Note: the PDK is modified. The flow below ran on IHP SG13G2 with a modified .lib file, in which the cells' delays, pin capacitances and power were randomly rescaled. The results are therefore not those of the original IHP SG13G2. The other PDK files (.lef, .gds, wire RC) are unchanged.

==> config.mk <==
export PLATFORM = ihp-sg13g2
export DESIGN_NAME = step_dir_decoder
export DESIGN_NICKNAME = d
export VERILOG_FILES = /design/src/rtl/motor_pkg.sv /design/src/rtl/sync_filter.sv /design/src/rtl/step_dir_decoder.sv
export SDC_FILE = /design/constraint.sdc
export NUM_CORES = 1
export LEC_CHECK = 0
export ABC_AREA = 1
export BUFFER_PORTS_ARGS = -buffer_cell sg13g2_buf_2
export CAP_MARGIN = 40
export CORE_ASPECT_RATIO = 0.8
export CORE_MARGIN = 30
export CORE_UTILIZATION = 55
export DETAILED_ROUTE_END_ITERATION = 8
export LIB_FILES = /design/modified/sg13g2_stdcell_typ_1p20V_25C.lib
export PLACE_DENSITY_LB_ADDON = 0.12
export SETUP_SLACK_MARGIN = 0.1
export SYNTH_ARGS = -nofsm -noshare
export SYNTH_HDL_FRONTEND = slang
export SYNTH_SLANG_ARGS = --single-unit
==> constraint.sdc <==
create_clock -name CLK -period 2.5 [get_ports CLK]
set_input_delay 0.5 -clock CLK [delete_from_list [all_inputs] [get_ports CLK]]
set_output_delay 0.5 -clock CLK [all_outputs]
set_load 0.02 [all_outputs]
==> src/rtl/motor_pkg.sv <==
// Shared definitions for the step/dir motor blocks (pulse generators and decoders).
// Holds the decoder FSM state encoding, the period counter width, the position
// width agreed between generator and decoder, and a saturating increment helper.
package motor_pkg;

  localparam int unsigned PERIOD_WIDTH    = 16;
  localparam int unsigned MOTOR_POS_WIDTH = 19;

  typedef enum logic [1:0] {
    StWaitHigh = 2'd0,
    StQualify  = 2'd1,
    StWaitLow  = 2'd2
  } decState_e;

  function automatic logic [PERIOD_WIDTH-1:0] satInc(input logic [PERIOD_WIDTH-1:0] v);
    return (v == '1) ? v : v + 1'b1;
  endfunction

endpackage

==> src/rtl/sync_filter.sv <==
// N-stage flop synchronizer for a single asynchronous input.
// Ports:
//   CLK   - destination clock
//   reset - asynchronous active-high reset, clears the chain to 0
//   d     - asynchronous input
//   q     - synchronized output (last flop of the chain)
module sync_filter #(
  parameter int unsigned STAGES = 2
) (
  input  logic CLK,
  input  logic reset,
  input  logic d,
  output logic q
);

  logic [STAGES-1:0] syncQ;

  always_ff @(posedge CLK or posedge reset) begin
    if (reset) begin
      syncQ <= '0;
    end else begin
      syncQ <= {syncQ[STAGES-2:0], d};
    end
  end

  assign q = syncQ[STAGES-1];

endmodule

==> src/rtl/step_dir_decoder.sv <==
// Step/dir input decoder: turns an external step/dir pulse stream into a signed
// position count, a measured step period and a motion flag.
// Ports:
//   CLK, reset          - system clock, asynchronous active-high reset
//   stepIn, dirIn       - raw asynchronous step pulse and direction
//   dirInvert           - quasi-static count-direction inversion
//   clearPos, clearErr  - synchronous clears of position and dirSetupErr
//   position            - signed accumulated step count (wraps)
//   period, periodValid - cycles between last two accepted steps, update pulse
//   stepStrobe          - one-cycle pulse per accepted step
//   dir                 - post-inversion direction of the last accepted step
//   activeMode          - motion present
//   dirSetupErr         - sticky flag: step accepted before dir was stable
module step_dir_decoder
  import motor_pkg::*;
#(
  parameter int unsigned SYNC_STAGES  = 2,
  parameter int unsigned MIN_HIGH     = 2,
  parameter int unsigned DIR_SETUP    = 8,
  parameter int unsigned IDLE_TIMEOUT = 16'hFFFF,
  parameter int unsigned POS_WIDTH    = MOTOR_POS_WIDTH
) (
  input  logic                        CLK,
  input  logic                        reset,
  input  logic                        stepIn,
  input  logic                        dirIn,
  input  logic                        dirInvert,
  input  logic                        clearPos,
  input  logic                        clearErr,
  output logic signed [POS_WIDTH-1:0] position,
  output logic [PERIOD_WIDTH-1:0]     period,
  output logic                        periodValid,
  output logic                        stepStrobe,
  output logic                        dir,
  output logic                        activeMode,
  output logic                        dirSetupErr
);

  localparam logic [3:0]              MinHigh       = 4'(MIN_HIGH);
  localparam logic [7:0]              DirSetupLimit = 8'(DIR_SETUP);
  localparam logic [PERIOD_WIDTH-1:0] IdleLimit     = PERIOD_WIDTH'(IDLE_TIMEOUT);

  logic stepS, dirS;

  sync_filter #(.STAGES(SYNC_STAGES)) uStepSync (
    .CLK   (CLK),
    .reset (reset),
    .d     (stepIn),
    .q     (stepS)
  );

  sync_filter #(.STAGES(SYNC_STAGES)) uDirSync (
    .CLK   (CLK),
    .reset (reset),
    .d     (dirIn),
    .q     (dirS)
  );

  // Pulse qualifier FSM
  decState_e stateQ, stateD;
  logic [3:0] qualCntQ, qualCntD;
  logic       accept;

  always_ff @(posedge CLK or posedge reset) begin
    if (reset) begin
      stateQ   <= StWaitHigh;
      qualCntQ <= '0;
    end else begin
      stateQ   <= stateD;
      qualCntQ <= qualCntD;
    end
  end

  always_comb begin
    stateD   = stateQ;
    qualCntD = qualCntQ;
    accept   = 1'b0;
    unique case (stateQ)
      StWaitHigh: begin
        if (stepS) begin
          if (MinHigh == 4'd1) begin
            accept = 1'b1;
            stateD = StWaitLow;
          end else begin
            qualCntD = 4'd1;
            stateD   = StQualify;
          end
        end
      end
      StQualify: begin
        if (!stepS) begin
          stateD = StWaitHigh;  // glitch rejected
        end else begin
          qualCntD = qualCntQ + 4'd1;
          if (qualCntD == MinHigh) begin
            accept = 1'b1;
            stateD = StWaitLow;
          end
        end
      end
      StWaitLow: begin
        // A held-high step counts once; re-arm only after it goes low.
        if (!stepS) stateD = StWaitHigh;
      end
      default: stateD = StWaitHigh;
    endcase
  end

  // Datapath registers
  logic signed [POS_WIDTH-1:0] positionQ, positionD;
  logic [PERIOD_WIDTH-1:0]     periodQ, periodD;
  logic [PERIOD_WIDTH-1:0]     periodCntQ, periodCntD;
  logic                        periodValidQ, periodValidD;
  logic                        strobeQ;
  logic                        dirQ, dirD;
  logic                        activeQ, activeD;
  logic                        errQ, errD;
  logic [7:0]                  dirStableQ, dirStableD;
  logic                        dirSPrevQ;

  logic                        stepUp;
  logic signed [POS_WIDTH-1:0] posStep;

  always_comb begin
    stepUp  = dirS ^ dirInvert;
    posStep = stepUp ? POS_WIDTH'(1) : '1;

    // Clear first, then apply a coincident step.
    positionD = clearPos ? '0 : positionQ;
    if (accept) positionD = positionD + posStep;

    periodCntD   = accept ? PERIOD_WIDTH'(1) : satInc(periodCntQ);
    periodValidD = accept && activeQ;  // first step after idle only arms
    periodD      = periodValidD ? periodCntQ : periodQ;

    activeD = activeQ;
    if (accept) begin
      activeD = 1'b1;
    end else if (periodCntD >= IdleLimit) begin
      activeD = 1'b0;
    end

    dirD = accept ? stepUp : dirQ;

    if (dirS != dirSPrevQ) begin
      dirStableD = '0;
    end else if (dirStableQ < DirSetupLimit) begin
      dirStableD = dirStableQ + 8'd1;
    end else begin
      dirStableD = dirStableQ;
    end

    // A new violation wins over a coincident clear.
    errD = (errQ & ~clearErr) | (accept && (dirStableQ < DirSetupLimit));
  end

  always_ff @(posedge CLK or posedge reset) begin
    if (reset) begin
      positionQ    <= '0;
      periodQ      <= '0;
      periodCntQ   <= '0;
      periodValidQ <= 1'b0;
      strobeQ      <= 1'b0;
      dirQ         <= 1'b0;
      activeQ      <= 1'b0;
      errQ         <= 1'b0;
      dirStableQ   <= '0;
      dirSPrevQ    <= 1'b0;
    end else begin
      positionQ    <= positionD;
      periodQ      <= periodD;
      periodCntQ   <= periodCntD;
      periodValidQ <= periodValidD;
      strobeQ      <= accept;
      dirQ         <= dirD;
      activeQ      <= activeD;
      errQ         <= errD;
      dirStableQ   <= dirStableD;
      dirSPrevQ    <= dirS;
    end
  end

  assign position    = positionQ;
  assign period      = periodQ;
  assign periodValid = periodValidQ;
  assign stepStrobe  = strobeQ;
  assign dir         = dirQ;
  assign activeMode  = activeQ;
  assign dirSetupErr = errQ;

endmodule

==> ihp-sg13g2_excerpts/config.mk <==
# Some lines of ihp-sg13g2/config.mk
# The design's config.mk overrides what is set with ?=.
export DONT_USE_CELLS += \
sg13g2_lgcp_1 \
sg13g2_sighold \
sg13g2_slgcp_1 \
sg13g2_dfrbp_2
export IO_PLACER_V ?= Metal2
export IO_PLACER_H ?= Metal3
export CORE_MARGIN ?= 17.5
export PLACE_DENSITY ?= 0.65
export MIN_ROUTING_LAYER    ?= Metal2
export MAX_ROUTING_LAYER    ?= Metal5
==> ihp-sg13g2_excerpts/tech.lef <==
# Some lines of ihp-sg13g2/lef/sg13g2_tech.lef
LAYER Metal1
  TYPE ROUTING ;
  DIRECTION HORIZONTAL ;
  PITCH 0.42 ;
  WIDTH 0.16 ;
END Metal1
LAYER Metal2
  TYPE ROUTING ;
  DIRECTION VERTICAL ;
  PITCH 0.48 ;
  WIDTH 0.20 ;
END Metal2
LAYER Metal3
  TYPE ROUTING ;
  DIRECTION HORIZONTAL ;
  PITCH 0.42 ;
  WIDTH 0.20 ;
END Metal3
LAYER Metal4
  TYPE ROUTING ;
  DIRECTION VERTICAL ;
  PITCH 0.48 ;
  WIDTH 0.20 ;
END Metal4
LAYER Metal5
  TYPE ROUTING ;
  DIRECTION HORIZONTAL ;
  PITCH 0.42 ;
  WIDTH 0.20 ;
END Metal5
# Some lines of ihp-sg13g2/lef/sg13g2_stdcell.lef
SITE CoreSite
  CLASS CORE ;
  SIZE 0.48 BY 3.78 ;
END CoreSite
==> ihp-sg13g2_excerpts/setRC.tcl <==
# Some lines of ihp-sg13g2/setRC.tcl
# Resistance in kohm and capacitance in pF, per um of wire. Final timing uses extracted values instead.
set_layer_rc -layer Metal2 -resistance 2.53519E-03 -capacitance 1.69121E-04
set_layer_rc -layer Metal3 -resistance 1.54329E-03 -capacitance 1.82832E-04
set_layer_rc -layer Metal4 -resistance 6.31424E-04 -capacitance 1.66454E-04
set_layer_rc -layer Metal5 -resistance 6.84051E-04 -capacitance 8.57431E-05
set_wire_rc -signal -resistance 2.07259E-03 -capacitance 1.73072E-04
set_wire_rc -clock -resistance 2.48603E-03 -capacitance 1.44812E-04
==> ihp-sg13g2_excerpts/modified/cells.lib <==
/* Modified .lib (not the original IHP SG13G2 values) */
/* An excerpt, not the whole library; the values are the modified ones that the flow read. It holds,
   for a selection of cell families, the type with the most instances after synthesis of the first
   run. Some cells of the worst setup path after synthesis of the first run are included. Some of
   that path's arcs have their delay table, with only the index points near the path's slews and
   loads. The other tables are samples, cut to their first index points. Other cells, attributes and
   tables are omitted. */
/* /design/modified/sg13g2_stdcell_typ_1p20V_25C.lib (modified) */
library (sg13g2_stdcell_typ_1p20V_25C) {
  delay_model : table_lookup;
  capacitive_load_unit (1,pf);
  leakage_power_unit : "1pW";
  time_unit : "1ns";
  voltage_unit : "1V";
  input_threshold_pct_fall : 50;
  input_threshold_pct_rise : 50;
  nom_voltage : 1.2;
  output_threshold_pct_fall : 50;
  output_threshold_pct_rise : 50;
  slew_lower_threshold_pct_fall : 20;
  slew_lower_threshold_pct_rise : 20;
  slew_upper_threshold_pct_fall : 80;
  slew_upper_threshold_pct_rise : 80;
  power_lut_template (POWER_7x7ds1) {
    variable_1 : input_transition_time;
    variable_2 : total_output_net_capacitance;
  }
  lu_table_template (TIMING_DELAY_7x7ds1) {
    variable_1 : input_net_transition;
    variable_2 : total_output_net_capacitance;
  }
  power_lut_template (passive_POWER_7x1ds1) {
    variable_1 : input_transition_time;
  }
  cell (sg13g2_a21oi_1) {
    area : 9.072;
    cell_leakage_power : 162.557;
    pin (Y) {
      direction : "output";
      function : "!((A1*A2)+B1)";
      timing () {
        related_pin : "A1";
        timing_sense : negative_unate;
        timing_type : combinational;
        cell_rise (TIMING_DELAY_7x7ds1) {
          index_1 ("0.0186, 0.0966");
          index_2 ("0.001, 0.0234, 0.039");
          values ( \
            "0.055354, 0.21087, 0.317108", \
            "0.0857244, 0.249171, 0.35591" \
          );
        }
      }
      internal_power () {
        related_pin : "B1";
        rise_power (POWER_7x7ds1) {
          index_1 ("0.0186, 0.0966, 0.174");
          index_2 ("0.001, 0.0234, 0.039");
          values ( \
            "0.00255754, 0.00306783, 0.00302076", \
            "0.00248975, 0.00278401, 0.00283879", \
            "0.00266538, 0.00269671, 0.00276457" \
          );
        }
      }
    }
    pin (A1) {
      direction : "input";
      capacitance : 0.00274267;
    }
    pin (A2) {
      direction : "input";
      capacitance : 0.00277504;
    }
    pin (B1) {
      direction : "input";
      capacitance : 0.00261924;
    }
  }
  cell (sg13g2_and2_1) {
    area : 9.072;
    cell_leakage_power : 238.065;
    pin (X) {
      direction : "output";
      function : "(A*B)";
      timing () {
        related_pin : "B";
        timing_sense : positive_unate;
        timing_type : combinational;
        cell_rise (TIMING_DELAY_7x7ds1) {
          index_1 ("0.0186, 0.0966");
          index_2 ("0.001, 0.0234");
          values ( \
            "0.0524397, 0.103383", \
            "0.0753187, 0.126846" \
          );
        }
      }
    }
    pin (A) {
      direction : "input";
      capacitance : 0.00302565;
    }
    pin (B) {
      direction : "input";
      capacitance : 0.00301798;
    }
  }
  cell (sg13g2_buf_1) {
    area : 7.2576;
    cell_leakage_power : 211.809;
    pin (X) {
      direction : "output";
      function : "A";
    }
    pin (A) {
      direction : "input";
      capacitance : 0.00239919;
    }
  }
  cell (sg13g2_buf_4) {
    area : 14.5152;
    pin (X) {
      direction : "output";
      function : "A";
      timing () {
        related_pin : "A";
        timing_sense : positive_unate;
        timing_type : combinational;
        cell_fall (TIMING_DELAY_7x7ds1) {
          index_1 ("0.0186, 0.0966");
          index_2 ("0.001, 0.0936");
          values ( \
            "0.0743091, 0.150709", \
            "0.118816, 0.196415" \
          );
        }
      }
    }
    pin (A) {
      direction : "input";
      capacitance : 0.00392428;
    }
  }
  cell (sg13g2_dfrbpq_1) {
    area : 48.9888;
    cell_leakage_power : 867.877;
    pin (Q) {
      direction : "output";
      function : "IQ";
      timing () {
        related_pin : "CLK";
        timing_sense : non_unate;
        timing_type : rising_edge;
        cell_rise (TIMING_DELAY_7x7ds1) {
          index_1 ("0.0186, 0.0966, 0.174");
          index_2 ("0.001, 0.0234");
          values ( \
            "0.200079, 0.283592", \
            "0.24817, 0.332419", \
            "0.281027, 0.36512" \
          );
        }
      }
    }
    pin (CLK) {
      direction : "input";
      capacitance : 0.00288047;
      internal_power () {
        rise_power (passive_POWER_7x1ds1) {
          index_1 ("0.0186, 0.0966");
          values ( \
            "0.0154655, 0.0149247" \
          );
        }
      }
    }
    pin (D) {
      direction : "input";
      capacitance : 0.0014764;
    }
    pin (RESET_B) {
      direction : "input";
      capacitance : 0.00529013;
    }
    ff (IQ,IQN) {
      clear : "RESET_B'";
      clocked_on : "CLK";
      next_state : "D";
    }
  }
  cell (sg13g2_inv_1) {
    area : 5.4432;
    cell_leakage_power : 85.0543;
    pin (Y) {
      direction : "output";
      function : "!(A)";
      timing () {
        related_pin : "A";
        timing_sense : negative_unate;
        timing_type : combinational;
        cell_rise (TIMING_DELAY_7x7ds1) {
          index_1 ("0.0186, 0.0966, 0.174");
          index_2 ("0.001, 0.0234, 0.039");
          values ( \
            "0.0222099, 0.0916887, 0.138388", \
            "0.0430201, 0.137569, 0.186129", \
            "0.053416, 0.173912, 0.228136" \
          );
        }
      }
    }
    pin (A) {
      direction : "input";
      capacitance : 0.00272408;
    }
  }
  cell (sg13g2_mux2_1) {
    area : 18.144;
    cell_leakage_power : 231.559;
    pin (X) {
      direction : "output";
      function : "(!S*A0)+(S*A1)";
      timing () {
        related_pin : "A0";
        timing_sense : positive_unate;
        timing_type : combinational;
        cell_rise (TIMING_DELAY_7x7ds1) {
          index_1 ("0.0186, 0.0966, 0.174");
          index_2 ("0.001, 0.0234");
          values ( \
            "0.0676534, 0.128128", \
            "0.0980647, 0.158824", \
            "0.118759, 0.180283" \
          );
        }
      }
    }
    pin (A0) {
      direction : "input";
      capacitance : 0.00244688;
    }
    pin (A1) {
      direction : "input";
      capacitance : 0.00253846;
    }
    pin (S) {
      direction : "input";
      capacitance : 0.00444427;
    }
  }
  cell (sg13g2_nand2_1) {
    area : 7.2576;
    cell_leakage_power : 115.369;
    pin (Y) {
      direction : "output";
      function : "!(A*B)";
      timing () {
        related_pin : "A";
        timing_sense : negative_unate;
        timing_type : combinational;
        cell_rise (TIMING_DELAY_7x7ds1) {
          index_1 ("0.0186, 0.0966");
          index_2 ("0.001, 0.0234");
          values ( \
            "0.0254442, 0.0972835", \
            "0.0489503, 0.145055" \
          );
        }
      }
    }
    pin (A) {
      direction : "input";
      capacitance : 0.00334768;
    }
    pin (B) {
      direction : "input";
      capacitance : 0.00345462;
    }
  }
  cell (sg13g2_nor2_1) {
    area : 7.2576;
    cell_leakage_power : 88.7281;
    pin (Y) {
      direction : "output";
      function : "!(A+B)";
      timing () {
        related_pin : "A";
        timing_sense : negative_unate;
        timing_type : combinational;
        cell_fall (TIMING_DELAY_7x7ds1) {
          index_1 ("0.0186, 0.0966, 0.174");
          index_2 ("0.001, 0.0234");
          values ( \
            "0.0206205, 0.0628608", \
            "0.0421781, 0.101063", \
            "0.0545406, 0.130089" \
          );
        }
      }
      timing () {
        related_pin : "B";
        timing_sense : negative_unate;
        timing_type : combinational;
        cell_rise (TIMING_DELAY_7x7ds1) {
          index_1 ("0.0186, 0.0966, 0.174");
          index_2 ("0.001, 0.0234");
          values ( \
            "0.0290638, 0.137665", \
            "0.047821, 0.166614", \
            "0.0579528, 0.193888" \
          );
        }
        cell_fall (TIMING_DELAY_7x7ds1) {
          index_1 ("0.0186, 0.0966, 0.174");
          index_2 ("0.001, 0.0234");
          values ( \
            "0.0179897, 0.0604673", \
            "0.0354211, 0.0982204", \
            "0.0447258, 0.126409" \
          );
        }
      }
      internal_power () {
        related_pin : "B";
        rise_power (POWER_7x7ds1) {
          index_1 ("0.0186, 0.0966");
          index_2 ("0.001, 0.0234");
          values ( \
            "0.00352113, 0.00417972", \
            "0.00338963, 0.00378045" \
          );
        }
      }
    }
    pin (A) {
      direction : "input";
      capacitance : 0.00307109;
    }
    pin (B) {
      direction : "input";
      capacitance : 0.00294825;
    }
  }
  cell (sg13g2_nor2b_1) {
    area : 9.072;
    pin (Y) {
      direction : "output";
      function : "!(A+!B_N)";
      timing () {
        related_pin : "A";
        timing_sense : negative_unate;
        timing_type : combinational;
        cell_rise (TIMING_DELAY_7x7ds1) {
          index_1 ("0.0186, 0.0966, 0.174");
          index_2 ("0.001, 0.0234");
          values ( \
            "0.028964, 0.137832", \
            "0.0477684, 0.166755", \
            "0.0579054, 0.194178" \
          );
        }
      }
    }
    pin (A) {
      direction : "input";
      capacitance : 0.00295271;
    }
    pin (B_N) {
      direction : "input";
      capacitance : 0.00228859;
    }
  }
  cell (sg13g2_nor3_2) {
    area : 16.3296;
    pin (Y) {
      direction : "output";
      function : "!(A+B+C)";
      timing () {
        related_pin : "C";
        timing_sense : negative_unate;
        timing_type : combinational;
        cell_rise (TIMING_DELAY_7x7ds1) {
          index_1 ("0.0186, 0.0966");
          index_2 ("0.001, 0.0468, 0.078");
          values ( \
            "0.0379643, 0.207891, 0.320422", \
            "0.0570125, 0.231928, 0.345047" \
          );
        }
      }
    }
    pin (A) {
      direction : "input";
      capacitance : 0.00581729;
    }
    pin (B) {
      direction : "input";
      capacitance : 0.00580932;
    }
    pin (C) {
      direction : "input";
      capacitance : 0.00562757;
    }
  }
  cell (sg13g2_o21ai_1) {
    area : 9.072;
    cell_leakage_power : 208.956;
    pin (Y) {
      direction : "output";
      function : "!((A1+A2)*B1)";
      timing () {
        related_pin : "A1";
        timing_sense : negative_unate;
        timing_type : combinational;
        cell_rise (TIMING_DELAY_7x7ds1) {
          index_1 ("0.0186, 0.0966");
          index_2 ("0.001, 0.0234");
          values ( \
            "0.0808782, 0.270589", \
            "0.115371, 0.309799" \
          );
        }
      }
    }
    pin (A1) {
      direction : "input";
      capacitance : 0.00289953;
    }
    pin (A2) {
      direction : "input";
      capacitance : 0.00287292;
    }
    pin (B1) {
      direction : "input";
      capacitance : 0.00276028;
    }
  }
  cell (sg13g2_xnor2_1) {
    area : 14.5152;
    cell_leakage_power : 220.087;
    pin (Y) {
      direction : "output";
      function : "!(A^B)";
      timing () {
        related_pin : "A";
        timing_sense : non_unate;
        timing_type : combinational;
        cell_rise (TIMING_DELAY_7x7ds1) {
          index_1 ("0.0186, 0.0966");
          index_2 ("0.001, 0.0234");
          values ( \
            "0.0636434, 0.218106", \
            "0.0958672, 0.255742" \
          );
        }
      }
    }
    pin (A) {
      direction : "input";
      capacitance : 0.00685858;
    }
    pin (B) {
      direction : "input";
      capacitance : 0.00620774;
    }
  }
}
The following results are with the modified .lib, not the original.
# Use of the excerpt's cells after synthesis of the first run
[synth_cells_by_type]
columns = ["lib_cell", "n", "area_um2"]
rows = [
  ["nor2_1", 105, 762.0],
  ["inv_1", 84, 457.2],
  ["dfrbpq_1", 75, 3674.2],
  ["a21oi_1", 52, 471.7],
  ["nand2_1", 26, 188.7],
  ["xnor2_1", 19, 275.8],
  ["nor2b_1", 14, 127.0],
  ["and2_1", 9, 81.6],
  ["buf_1", 9, 65.3],
  ["o21ai_1", 6, 54.4],
  ["mux2_1", 3, 54.4],
  ["buf_4", 3, 43.5],
  ["nor3_2", 2, 32.7],
  ["other types (19)", 81, 863.5],
  ["total", 488, 7152.3],
]

# Worst setup path after synthesis of the first run, arc by arc
# OpenSTA, ideal clock, no wires.
[synth_path_start]
path_kind = "input-to-reg"
input_arrival_ns = 0.5000
[synth_arcs]
columns = ["lib_cell", "arc", "edges", "in_slew_ns", "fanout", "load_pF", "cell_delay_ns"]
rows = [
  ["and2_1", "B -> X", "rise -> rise", 0.0000, 1, 0.0030, 0.0516],
  ["nor2_1", "B -> Y", "rise -> fall", 0.0221, 1, 0.0038, 0.0241],
  ["buf_4", "A -> X", "fall -> fall", 0.0223, 10, 0.0379, 0.1069],
  ["nor2b_1", "A -> Y", "fall -> rise", 0.0515, 1, 0.0030, 0.0472],
  ["nor2_1", "A -> Y", "rise -> fall", 0.0414, 3, 0.0092, 0.0442],
  ["nor2_1", "B -> Y", "fall -> rise", 0.0352, 2, 0.0086, 0.0706],
  ["nor2_2", "B -> Y", "rise -> fall", 0.0804, 3, 0.0090, 0.0414],
  ["nor3_1", "C -> Y", "fall -> rise", 0.0298, 1, 0.0030, 0.0629],
  ["nor2_1", "B -> Y", "rise -> fall", 0.0710, 3, 0.0088, 0.0491],
  ["nor3_1", "C -> Y", "fall -> rise", 0.0385, 1, 0.0030, 0.0652],
  ["nor2_1", "B -> Y", "rise -> fall", 0.0710, 2, 0.0090, 0.0498],
  ["nor2b_1", "A -> Y", "fall -> rise", 0.0392, 2, 0.0060, 0.0590],
  ["nor2_1", "B -> Y", "rise -> fall", 0.0587, 2, 0.0057, 0.0381],
  ["nor3_1", "C -> Y", "fall -> rise", 0.0365, 2, 0.0060, 0.0870],
  ["nor2_1", "B -> Y", "rise -> fall", 0.1005, 2, 0.0083, 0.0567],
  ["nor3_2", "C -> Y", "fall -> rise", 0.0426, 2, 0.0060, 0.0626],
  ["nor2_1", "B -> Y", "rise -> fall", 0.0644, 2, 0.0057, 0.0397],
  ["nor3_1", "C -> Y", "fall -> rise", 0.0383, 2, 0.0060, 0.0874],
  ["nor2_1", "B -> Y", "rise -> fall", 0.0961, 2, 0.0083, 0.0558],
  ["nor3_2", "C -> Y", "fall -> rise", 0.0445, 2, 0.0060, 0.0631],
  ["nor2_1", "B -> Y", "rise -> fall", 0.0646, 2, 0.0058, 0.0398],
  ["nor2_1", "B -> Y", "fall -> rise", 0.0384, 2, 0.0060, 0.0588],
  ["nor2_1", "B -> Y", "rise -> fall", 0.0583, 2, 0.0062, 0.0390],
  ["nor3_1", "B -> Y", "fall -> rise", 0.0450, 1, 0.0030, 0.0804],
  ["nor2_1", "A -> Y", "rise -> fall", 0.0658, 1, 0.0015, 0.0348],
]
[synth_capture]
arrival_time_ns = 1.9155
required_ns = 2.3490
slack_ns = 0.4334

The following results are with the modified .lib, not the original.
==> results_dict.tcl, run 1 <==
set metrics [dict create \
    outcome "finished, violations left" \
    violations "fanout limit" \
    route.detailed.drc 0 \
    fin_util_pct 65.6 \
    p_leak_nw 386 \
    drtPass1Iterations 4 \
    syn_area_sq_um 7150 \
    path_max_fanout 8 \
    ys_seq_area_share_pct 51.4 \
    drv_fanout 1 \
    first_iter_violations 142 \
    slew-limit-headroom_pct 89.0 \
    grt_max_degree 17 \
    slew_viol_final 0 \
    grt_usage_pct 5.48 \
    nets 589 \
    cts_tree "done" \
    wl_per_cell_microns 20.5 \
    cts_inserted_buffers 17 \
    yosys_warnings 1 \
    dp_hpwl_microns 9450 \
    worst_ep_required_time_ps 2750 \
    period_share_pct 87.1 \
    powerDensity_nw_per_um2 599 \
    start_util_pct 57.2 \
    hold_path.class "input pin to flip-flop" \
    avgSynthCellArea_sq_um 14.7 \
    grt_pass1_vias 3322 \
    ys_ff_latch 75 \
    hold_viol 0 \
    peakVddDrop_mv 6.20 \
    fin_skew_ps 3.94 \
    period_minus_slack_ps 2180 \
    syn-num-nets 495 \
    die_w_microns 187 \
    ys_types 32 \
    cpPeakStageDelay_ps 280 \
    portBuffers 46 \
    crit_arrival_ps 2420 \
    antenna_cells 0 \
    crit_path_start_kind "flip-flop" \
    numClockSinks 75 \
    finalSetupViolations 0 \
    taps 0 \
    area_growth_pct 14.6 \
    syn_inst 488 \
    max_freq_ghz 0.459 \
    wirelength_microns 12000 \
    ctsHtreeMaxLevel 4 \
    place_area_sq_um 7740 \
    endpoint_kind "flip-flop" \
    crit_chain "nand3_1, nor2_2, nand2_2, nor2_2, nand2_2, nor4_2, nand2_2, nor2_2, nand2_2, nor2_2, nand2_2, nor2_2, buf_8, a21oi_1, nor4_1, nand2_1, nor2_1, a22oi_1" \
    cap_violations 0 \
    vias 3248 \
    critical_path_class "flip-flop to flip-flop" \
    cts_root_buf "buf_4" \
    clockBufferDepth 2 \
    grt.overflow.total 0 \
    drive_gt1_share_pct 16.1 \
    fin_tns_setup_ps 0 \
    slowest_stage "dfrbpq_1" \
    core_sq_um 12500 \
    die_h_microns 162 \
    rsz0062_at_grt "no" \
    antenna_found_initial 0 \
    io_pins 47 \
    fin_area_sq_um 8200 \
    insertion_delay_ps 410 \
    rows 26 \
    tightestPinTransition_ps 275 \
    drtAntennaViolNets 0 \
    holdWs_ps 190 \
    dieArea_sq_um 30400 \
    via_per_inst 5.55 \
    grt_pass1_wl_microns 19500 \
    path_clk_slew_ps 40 \
    gp_congestion 0.493 \
]
-- worst paths after layout --
| check | start | to | slack (ps) | depth (start not counted) |
|---|---|---|---|---|
| setup / recovery | periodCntQ[2] | activeMode | 320 | 18 |
| hold / removal | dirIn | uDirSync.syncQ[0] | 190 | 1 |
| setup reg to reg | periodCntQ[2] | activeMode | 320 | 18 |
| hold reg to reg | uStepSync.syncQ[0] | uStepSync.syncQ[1] | 250 | 0 |
| max in group asynchronous | reset | qualCntQ[0] | 1370 | 4 |
| min in group asynchronous | reset | dirStableQ[3] | 480 | 2 |
-- metrics by stage --
step                setup WS (ps)  power [mW]  std cells
CTS                           256        4.96        583
floorplan                     201        3.70        488
finish                        322        4.91        585
global route                 87.9        5.12        585
detailed placement           10.8        4.05        561
global placement             86.1        4.03        561
-- sequential cells by signal (all words and copies together), names as in the netlist --
register,cells
stateQ,2
dir,1
activeMode,1
periodCntQ,16
dirStableQ,8
dirSetupErr,1
period,16
qualCntQ,4
uDirSync.syncQ,2
position,19
periodValid,1
uStepSync.syncQ,2
dirSPrevQ,1
stepStrobe,1
-- repair_timing --
item | in CTS | in global routing
gates resized for setup | 0 | 2
setup buffers | 0 | 2
endpoints found under the hold margin | 0 | 0
endpoints found under the setup margin | 0 | 5
hold buffers | 0 | 0
-- cell families (layout without fill, tap and decap cells) --
logic type,count (synthesis),after routing,synth area share [%]
AO/OA/AOI/OAI,66,66,8.75
XOR/XNOR,22,22,4.46
buffers and inverters,101,198,8.75
flip-flops,75,75,51.4
multiplexers,4,4,1.04
AND/OR/NAND/NOR,220,220,25.6
-- cells in the mapped netlist --
cell / number / area share, %
mux2_1: 3 / 0.76
dfrbpq_1: 75 / 51
nor3_2: 2 / 0.46
buf_2: 2 / 0.25
nor3_1: 39 / 4.9
xnor2_1: 19 / 3.9
and2_1: 9 / 1.1
nand2_1: 26 / 2.6
inv_4: 1 / 0.15
a21oi_2: 1 / 0.20
nor2_1: 105 / 11
mux2_2: 1 / 0.28
buf_1: 9 / 0.91
xor2_1: 3 / 0.61
nand3_1: 3 / 0.38
a21oi_1: 52 / 6.6
nand4_1: 1 / 0.15
buf_8: 1 / 0.33
buf_4: 3 / 0.61
nand2b_1: 2 / 0.25
nand2_2: 5 / 0.76
a221oi_1: 1 / 0.20
a22oi_1: 3 / 0.46
inv_1: 84 / 6.4
inv_2: 1 / 0.10
nor4_1: 2 / 0.30
nand3b_1: 1 / 0.18
o21ai_1: 6 / 0.76
nor2b_1: 14 / 1.8
nor4_2: 2 / 0.61
a21o_1: 3 / 0.53
nor2_2: 9 / 1.4
-- power by group --
| group | switching [mW] | internal (mW) | total, mW |
|---|---|---|---|
| logic | 0.554 | 0.457 | 1.01 |
| registers | 0.115 | 2.88 | 2.99 |
| clock network | 0.326 | 0.582 | 0.908 |
| total | 0.995 | 3.92 | 4.91 |
-- cell usage in the layout (no fill, tap or decap), drive strengths merged --
cell type,n
nor2,114
buf,112
inv,86
dfrbpq,75
a21oi,53
nor3,41
nand2,31
xnor2,19
nor2b,14
and2,9
o21ai,6
mux2,4
nor4,4
nand3,3
a21o,3
xor2,3
a22oi,3
nand2b,2
a221oi,1
nand4,1
nand3b,1
-- layout make-up --
class | count | area, sq um
flip-flops and latches | 75 | 3670
clock buffers | 22 | 437
fillers | 649 | 4300
inverters | 86 | 475
repair buffers | 90 | 757
multi-input cells | 312 | 2860
-- metal layers --
| metal | wire length (microns) | global-route usage, % | up-vias | part of all wire, % |
|---|---|---|---|---|
| Metal1 | - | - | 1786 | - |
| Metal2 | 6310 | 13.6 | 1408 | 53 |
| Metal3 | 5400 | 8.89 | 54 | 45 |
| Metal4 | 274 | 0 | 0 | 2.3 |
| Metal5 | 0 | 0 | - | 0 |
-- worst max-delay path, delay by kind of cell, from the launching register on --
family	cells	cell delay, ps
buffers and inverters	1	130
flip-flops	1	280
AND/OR/NAND/NOR	15	1470
AO/OA/AOI/OAI	2	130
Power figures use the tool's default switching activity.
==> run 2, diff against run 1 <==
--- a/config.mk
+++ b/config.mk
@@ -14,7 +14,9 @@
 export DETAILED_ROUTE_END_ITERATION = 8
 export LIB_FILES = /design/modified/sg13g2_stdcell_typ_1p20V_25C.lib
 export PLACE_DENSITY_LB_ADDON = 0.12
+export RECOVER_POWER = 100
 export SETUP_SLACK_MARGIN = 0.1
+export SLEW_MARGIN = 15
 export SYNTH_ARGS = -nofsm -noshare
 export SYNTH_HDL_FRONTEND = slang
 export SYNTH_SLANG_ARGS = --single-unit
The following results are with the modified .lib, not the original.
==> run 2 against run 1 <==
Against the previous run:
- the run still ends with fanout limit unresolved
- clock power about the same
- critical path depth is the same
- worst setup slack worse by 38 ps
- first-iteration DRC count shrank 17%
- cell area fell by 0.95%
- maximum frequency shrank 1.7%
- flip-flop and latch count did not move
- worst hold slack barely moved
- sequential share of layout area increased by 0.43 points
- via count fell by 0.74%
- largest power group unchanged
==> results_dict.tcl, run 2 (synthesis results as in run 1) <==
set metrics [dict create \
    outcome "finished, violations left" \
    violations "fanout limit" \
    dp_hpwl_microns 9450 \
    period_minus_slack_ps 2220 \
    largest_register_ffs 19 \
    critical_path_class "flip-flop to flip-flop" \
    hold_viol 0 \
    path_max_fanout 8 \
    crit_arrival_ps 2460 \
    route.detailed.drc 0 \
    clockBufferDepth 2 \
    drt-metal2-wl_microns 6330 \
    portBuffers 46 \
    nets 589 \
    slew_viol_final 0 \
    drtAntennaViolNets 0 \
    gp_congestion 0.493 \
    wl_metal4_microns 220 \
    powerDensity_nw_per_um2 598 \
    peakVddDrop_mv 5.49 \
    crit_path_start_kind "flip-flop" \
    rows 26 \
    placedCellCount 561 \
    vias 3224 \
    grt_usage_pct 5.48 \
    io_pins 47 \
    cts_inserted_buffers 17 \
    via_per_inst 5.51 \
    worst_ep_required_time_ps 2750 \
    grt_pass1_wl_microns 19500 \
    start_util_pct 57.2 \
    core_sq_um 12500 \
    cts_root_buf "buf_4" \
    cap_violations 0 \
    insertion_delay_ps 410 \
    drive_gt1_share_pct 8.89 \
    slew-limit-headroom_pct 89.3 \
    grt_max_degree 17 \
    ctsHtreeMaxLevel 4 \
    die_w_microns 187 \
    fin_tns_setup_ps 0 \
    holdWs_ps 190 \
    final_cells 585 \
    endpoint_kind "flip-flop" \
    mostFrequentLayoutCells "nor2_1 (105), inv_1 (85), buf_1 (81), dfrbpq_1 (75), a21oi_1 (52)" \
    max_freq_ghz 0.451 \
    wirelength_microns 11900 \
    wl_per_cell_microns 20.4 \
    path_clk_slew_ps 40 \
    tightestPinTransition_ps 269 \
    fin_util_pct 65.0 \
    finalSetupViolations 0 \
    cts_hold_buffers 0 \
    dieArea_sq_um 30400 \
    grt_pass1_vias 3322 \
    rsz0062_at_grt "no" \
    drtPass1Iterations 4 \
    final_common_cell "nor2_1" \
    numClockSinks 75 \
    first_iter_violations 118 \
    taps 0 \
    hold_path.class "input pin to flip-flop" \
    metal3_length_microns 5390 \
    grt.overflow.total 0 \
    area_growth_pct 13.5 \
    drv_fanout 1 \
    period_share_pct 88.6 \
    antenna_cells 0 \
    antenna_found_initial 0 \
    fin_skew_ps 3.98 \
    die_h_microns 162 \
    cts_tree "done" \
    p_leak_nw 385 \
    fillers 662 \
]
[run 2: cell count changes in the layout (fill, tap and decap cells not counted)]
cell,change
nor2_1,+1
nor2_2,-1
buf_1,+40
inv_1,+1
inv_2,-1
buf_2,-40
[run 2: path summary, 6_finish.rpt]
kind / startpoint / end / slack (ps) / depth (start not counted)
setup / recovery: periodCntQ[2] / activeMode / 280 / 18
setup reg to reg: periodCntQ[2] / activeMode / 280 / 18
hold / removal: dirIn / uDirSync.syncQ[0] / 190 / 1
max in group asynchronous: reset / qualCntQ[0] / 1370 / 4
hold reg to reg: uStepSync.syncQ[0] / uStepSync.syncQ[1] / 250 / 0
min in group asynchronous: reset / dirStableQ[3] / 470 / 2
[run 2: area by class of cell]
cell class	instances	area [sq um]	area share [%]
Sequential cell	75	3670	45.2
Multi-Input combinational cell	312	2850	35.1
Timing Repair Buffer	90	684	8.42
Inverter	86	474	5.83
Clock buffer	22	437	5.38
[run 2: critical path: stages, from the launching register on]
cell and delay [ps]:
dfrbpq_1 280, nand3_1 150, nor2_1 130, nand2_2 90
nor2_2 60, nand2_2 100, nor4_2 140, nand2_2 120
nor2_2 70, nand2_2 90, nor2_2 70, nand2_2 70
nor2_2 100, buf_8 130, a21oi_1 60, nor4_1 160
nand2_1 80, nor2_1 60, a22oi_1 70
[run 2: power by group]
group          internal [mW]  switching [mW]
sequential              2.88           0.111
clock                  0.582           0.327
combinational          0.409           0.549
total                   3.87           0.987
[run 2: layer usage]
| metal | part of all wire [%] | global-route usage, % | vias to the layer above |
|---|---|---|---|
| Metal1 | - | - | 1781 |
| Metal4 | 1.8 | 0 | 0 |
| Metal5 | 0 | 0 | - |
| Metal2 | 53 | 13.6 | 1391 |
| Metal3 | 45 | 8.89 | 52 |
[run 2: repair_timing]
action,CTS,global route
setup endpoints to repair,0,5
setup buffers,0,2
resized for setup,0,2
[run 2: through the flow]
step           total power, mW  instance area (sq um)  setup WS [ps]
6_report                  4.86                   8120            284
5_1_grt                   5.07                   8120           42.7
4_1_cts                   4.96                   8180            256
3_5_place_dp              4.05                   7740           10.8
3_3_place_gp              4.03                   7740           86.1
2_1_floorplan             3.70                   7150            201
==> run 3, diff against run 2 <==
--- a/config.mk
+++ b/config.mk
@@ -5,7 +5,6 @@
 export SDC_FILE = /design/constraint.sdc
 export NUM_CORES = 1
 export LEC_CHECK = 0
-export ABC_AREA = 1
 export BUFFER_PORTS_ARGS = -buffer_cell sg13g2_buf_2
 export CAP_MARGIN = 40
 export CORE_ASPECT_RATIO = 0.8
@@ -16,6 +15,7 @@
 export PLACE_DENSITY_LB_ADDON = 0.12
 export RECOVER_POWER = 100
 export SETUP_SLACK_MARGIN = 0.1
+export SKIP_LAST_GASP = 1
 export SLEW_MARGIN = 15
 export SYNTH_ARGS = -nofsm -noshare
 export SYNTH_HDL_FRONTEND = slang
The following results are with the modified .lib, not the original.
==> run 3 against run 2 <==
Against the previous run:
- the flow still finishes with violations (fanout limit)
- sequential share of layout area increased by 0.90 points
- worst hold slack better by 2.1 ps
- clock skew rose by 1.8 ps
- sequential power shrank 2%
- core utilization decreased by 1.3 points
- via count down 2.2%
- power increased by 1.5%
- synthesized cell count shrank 13%
- critical path type unchanged
- largest cell class unchanged
- largest power group unchanged
==> results_dict.tcl, run 3 <==
set metrics [dict create \
    mostFrequentLayoutCells "buf_1 (83), dfrbpq_1 (75), nand2_1 (35), nor2_1 (31), a21oi_1 (29)" \
    grt_max_degree 17 \
    path_max_fanout 8 \
    synthTopCellsByArea "dfrbpq_1 (51%), mux2_1 (5.3%), xnor2_1 (4.1%), a21oi_1 (3.7%), nand2_1 (3.5%)" \
    grt_usage_pct 5.71 \
    netlist.top_cell.by_area "dfrbpq_1" \
    worst_ep_required_time_ps 2760 \
    ys_types 30 \
    slew-limit-headroom_pct 86.9 \
    antenna_cells 0 \
    insertion_delay_ps 420 \
    slowest_stage "dfrbpq_1" \
    cts_setup_buffers 0 \
    taps 0 \
    final_common_cell "buf_1" \
    crit_arrival_ps 2330 \
    slew_viol_final 0 \
    dp_hpwl_microns 9530 \
    io_pins 47 \
    yosys_warnings 1 \
    syn-num-nets 430 \
    wirelength_microns 12500 \
    syn_area_sq_um 7170 \
    die_w_microns 188 \
    synth-main-ff-cell "dfrbpq_1" \
    fin_tns_setup_ps 0 \
    violations "fanout limit" \
    vias 3154 \
    period_minus_slack_ps 2060 \
    ctsResizeCount 0 \
    cts_tree "done" \
    synth_top_area_share_pct 51.3 \
    crit_chain "xnor2_1, buf_1, buf_1, nand2_1, or4_1, mux2_1, xnor2_1" \
    portBuffers 46 \
    avgSynthCellArea_sq_um 16.9 \
    p_leak_nw 396 \
    rows 26 \
    fin_skew_ps 5.77 \
    cts_hold_buffers 0 \
    crit_path_start_kind "flip-flop" \
    tightestPinTransition_ps 328 \
    core_sq_um 12500 \
    ys_ff_latch 75 \
    nets 501 \
    first_iter_violations 180 \
    numClockSinks 75 \
    antenna_found_initial 0 \
    gp_congestion 0.497 \
    hold_path.class "input pin to flip-flop" \
    via_per_inst 6.35 \
    drv_fanout 1 \
    fillers 651 \
    start_util_pct 57.3 \
    dieArea_sq_um 30400 \
    peakVddDrop_mv 4.63 \
    largest_register_ffs 19 \
    ys_seq_area_share_pct 51.3 \
    cp_num_buf_inv 2 \
    wl_per_cell_microns 25.2 \
    grt.overflow.total 0 \
    yosys-top-cells-count "dfrbpq_1 (75), nand2_1 (35), buf_1 (34), nor2_1 (31), a21oi_1 (29)" \
    powerDensity_nw_per_um2 619 \
    hold_viol 0 \
    cap_violations 0 \
    critPathTopFamily "buffers and inverters" \
    syn_inst 423 \
    period_share_pct 82.6 \
    max_freq_ghz 0.484 \
    die_h_microns 162 \
    clockBufferDepth 2 \
    outcome "finished, violations left" \
    drtAntennaViolNets 0 \
    route.detailed.drc 0 \
    drive_gt1_share_pct 5.84 \
    critical_path_class "flip-flop to flip-flop" \
    grt_pass1_wl_microns 20300 \
    area_growth_pct 11.1 \
    ctsHtreeMaxLevel 4 \
    drtPass1Iterations 4 \
    endpoint_kind "flip-flop" \
    cts_root_buf "buf_4" \
    holdWs_ps 192 \
    yosysMostFrequentCell "dfrbpq_1" \
    rsz0062_at_grt "no" \
    cts_inserted_buffers 17 \
    finalSetupViolations 0 \
    cpPeakStageDelay_ps 350 \
    path_clk_slew_ps 40 \
    grt_pass1_vias 3252 \
]
[run 3: area by class of cell]
| class | count | area, sq um | share of cell area, % |
|---|---|---|---|
| clock buffers | 22 | 437 | 5.49 |
| repair buffers | 89 | 657 | 8.25 |
| flip-flops and latches | 75 | 3670 | 46.1 |
| inverters | 13 | 70.8 | 0.889 |
| multi-input cells | 298 | 3120 | 39.2 |
[run 3: cells by family (layout without fill, tap and decap cells)]
logic type                count (synthesis)  in the layout  share of synthesized area, %
and+or+nand+nor                         171            171                          21.6
xor gates and xnor gates                 30             30                          6.08
AOI/OAI and AO/OA                        76             76                          10.7
buffers and inverters                    50            124                          5.04
muxes                                    21             21                          5.32
DFF                                      75             75                          51.3
[run 3: per-stage QoR]
stage          setup WS [ps]  cells  power [mW]  util [%]  area (sq um)
6_report                 435    497        4.93      63.7          7960
3_3_place_gp             360    475        4.08      60.9          7610
2_1_floorplan            201    423        3.77         -          7170
3_5_place_dp             319    475        4.09      60.9          7610
5_1_grt                  277    497        5.13      63.7          7960
4_1_cts                  465    497        5.00      64.4          8050
[run 3: path summary, 6_finish.rpt]
path / startpoint / endpoint / slack (ps) / cells past startpoint
min reg2reg: uStepSync.syncQ[0] / uStepSync.syncQ[1] / 250 / 0
max: uDirSync.syncQ[1] / position[18] / 440 / 7
min in group asynchronous: reset / period[7] / 420 / 2
min: stepIn / uStepSync.syncQ[0] / 190 / 1
max in group asynchronous: reset / position[16] / 1410 / 4
max reg2reg: uDirSync.syncQ[1] / position[18] / 440 / 7
[run 3: layer usage]
layer | track usage (%) | wire length (microns) | up-vias
Metal1 | - | - | 1669
Metal2 | 13.6 | 6490 | 1433
Metal3 | 9.65 | 5850 | 52
Metal4 | 0 | 193 | 0
Metal5 | 0 | 0 | -
[run 3: where the power goes]
part | internal [mW] | total [mW] | switching (mW)
clock | 0.582 | 0.921 | 0.339
sequential | 2.77 | 2.92 | 0.151
combinational | 0.504 | 1.09 | 0.586
[run 3: worst reg2reg max path: stages, from the launching register on]
cell      delay, ps
dfrbpq_1        350
xnor2_1         350
buf_1           270
buf_1           230
nand2_1         200
or4_1           290
mux2_1          110
xnor2_1         100
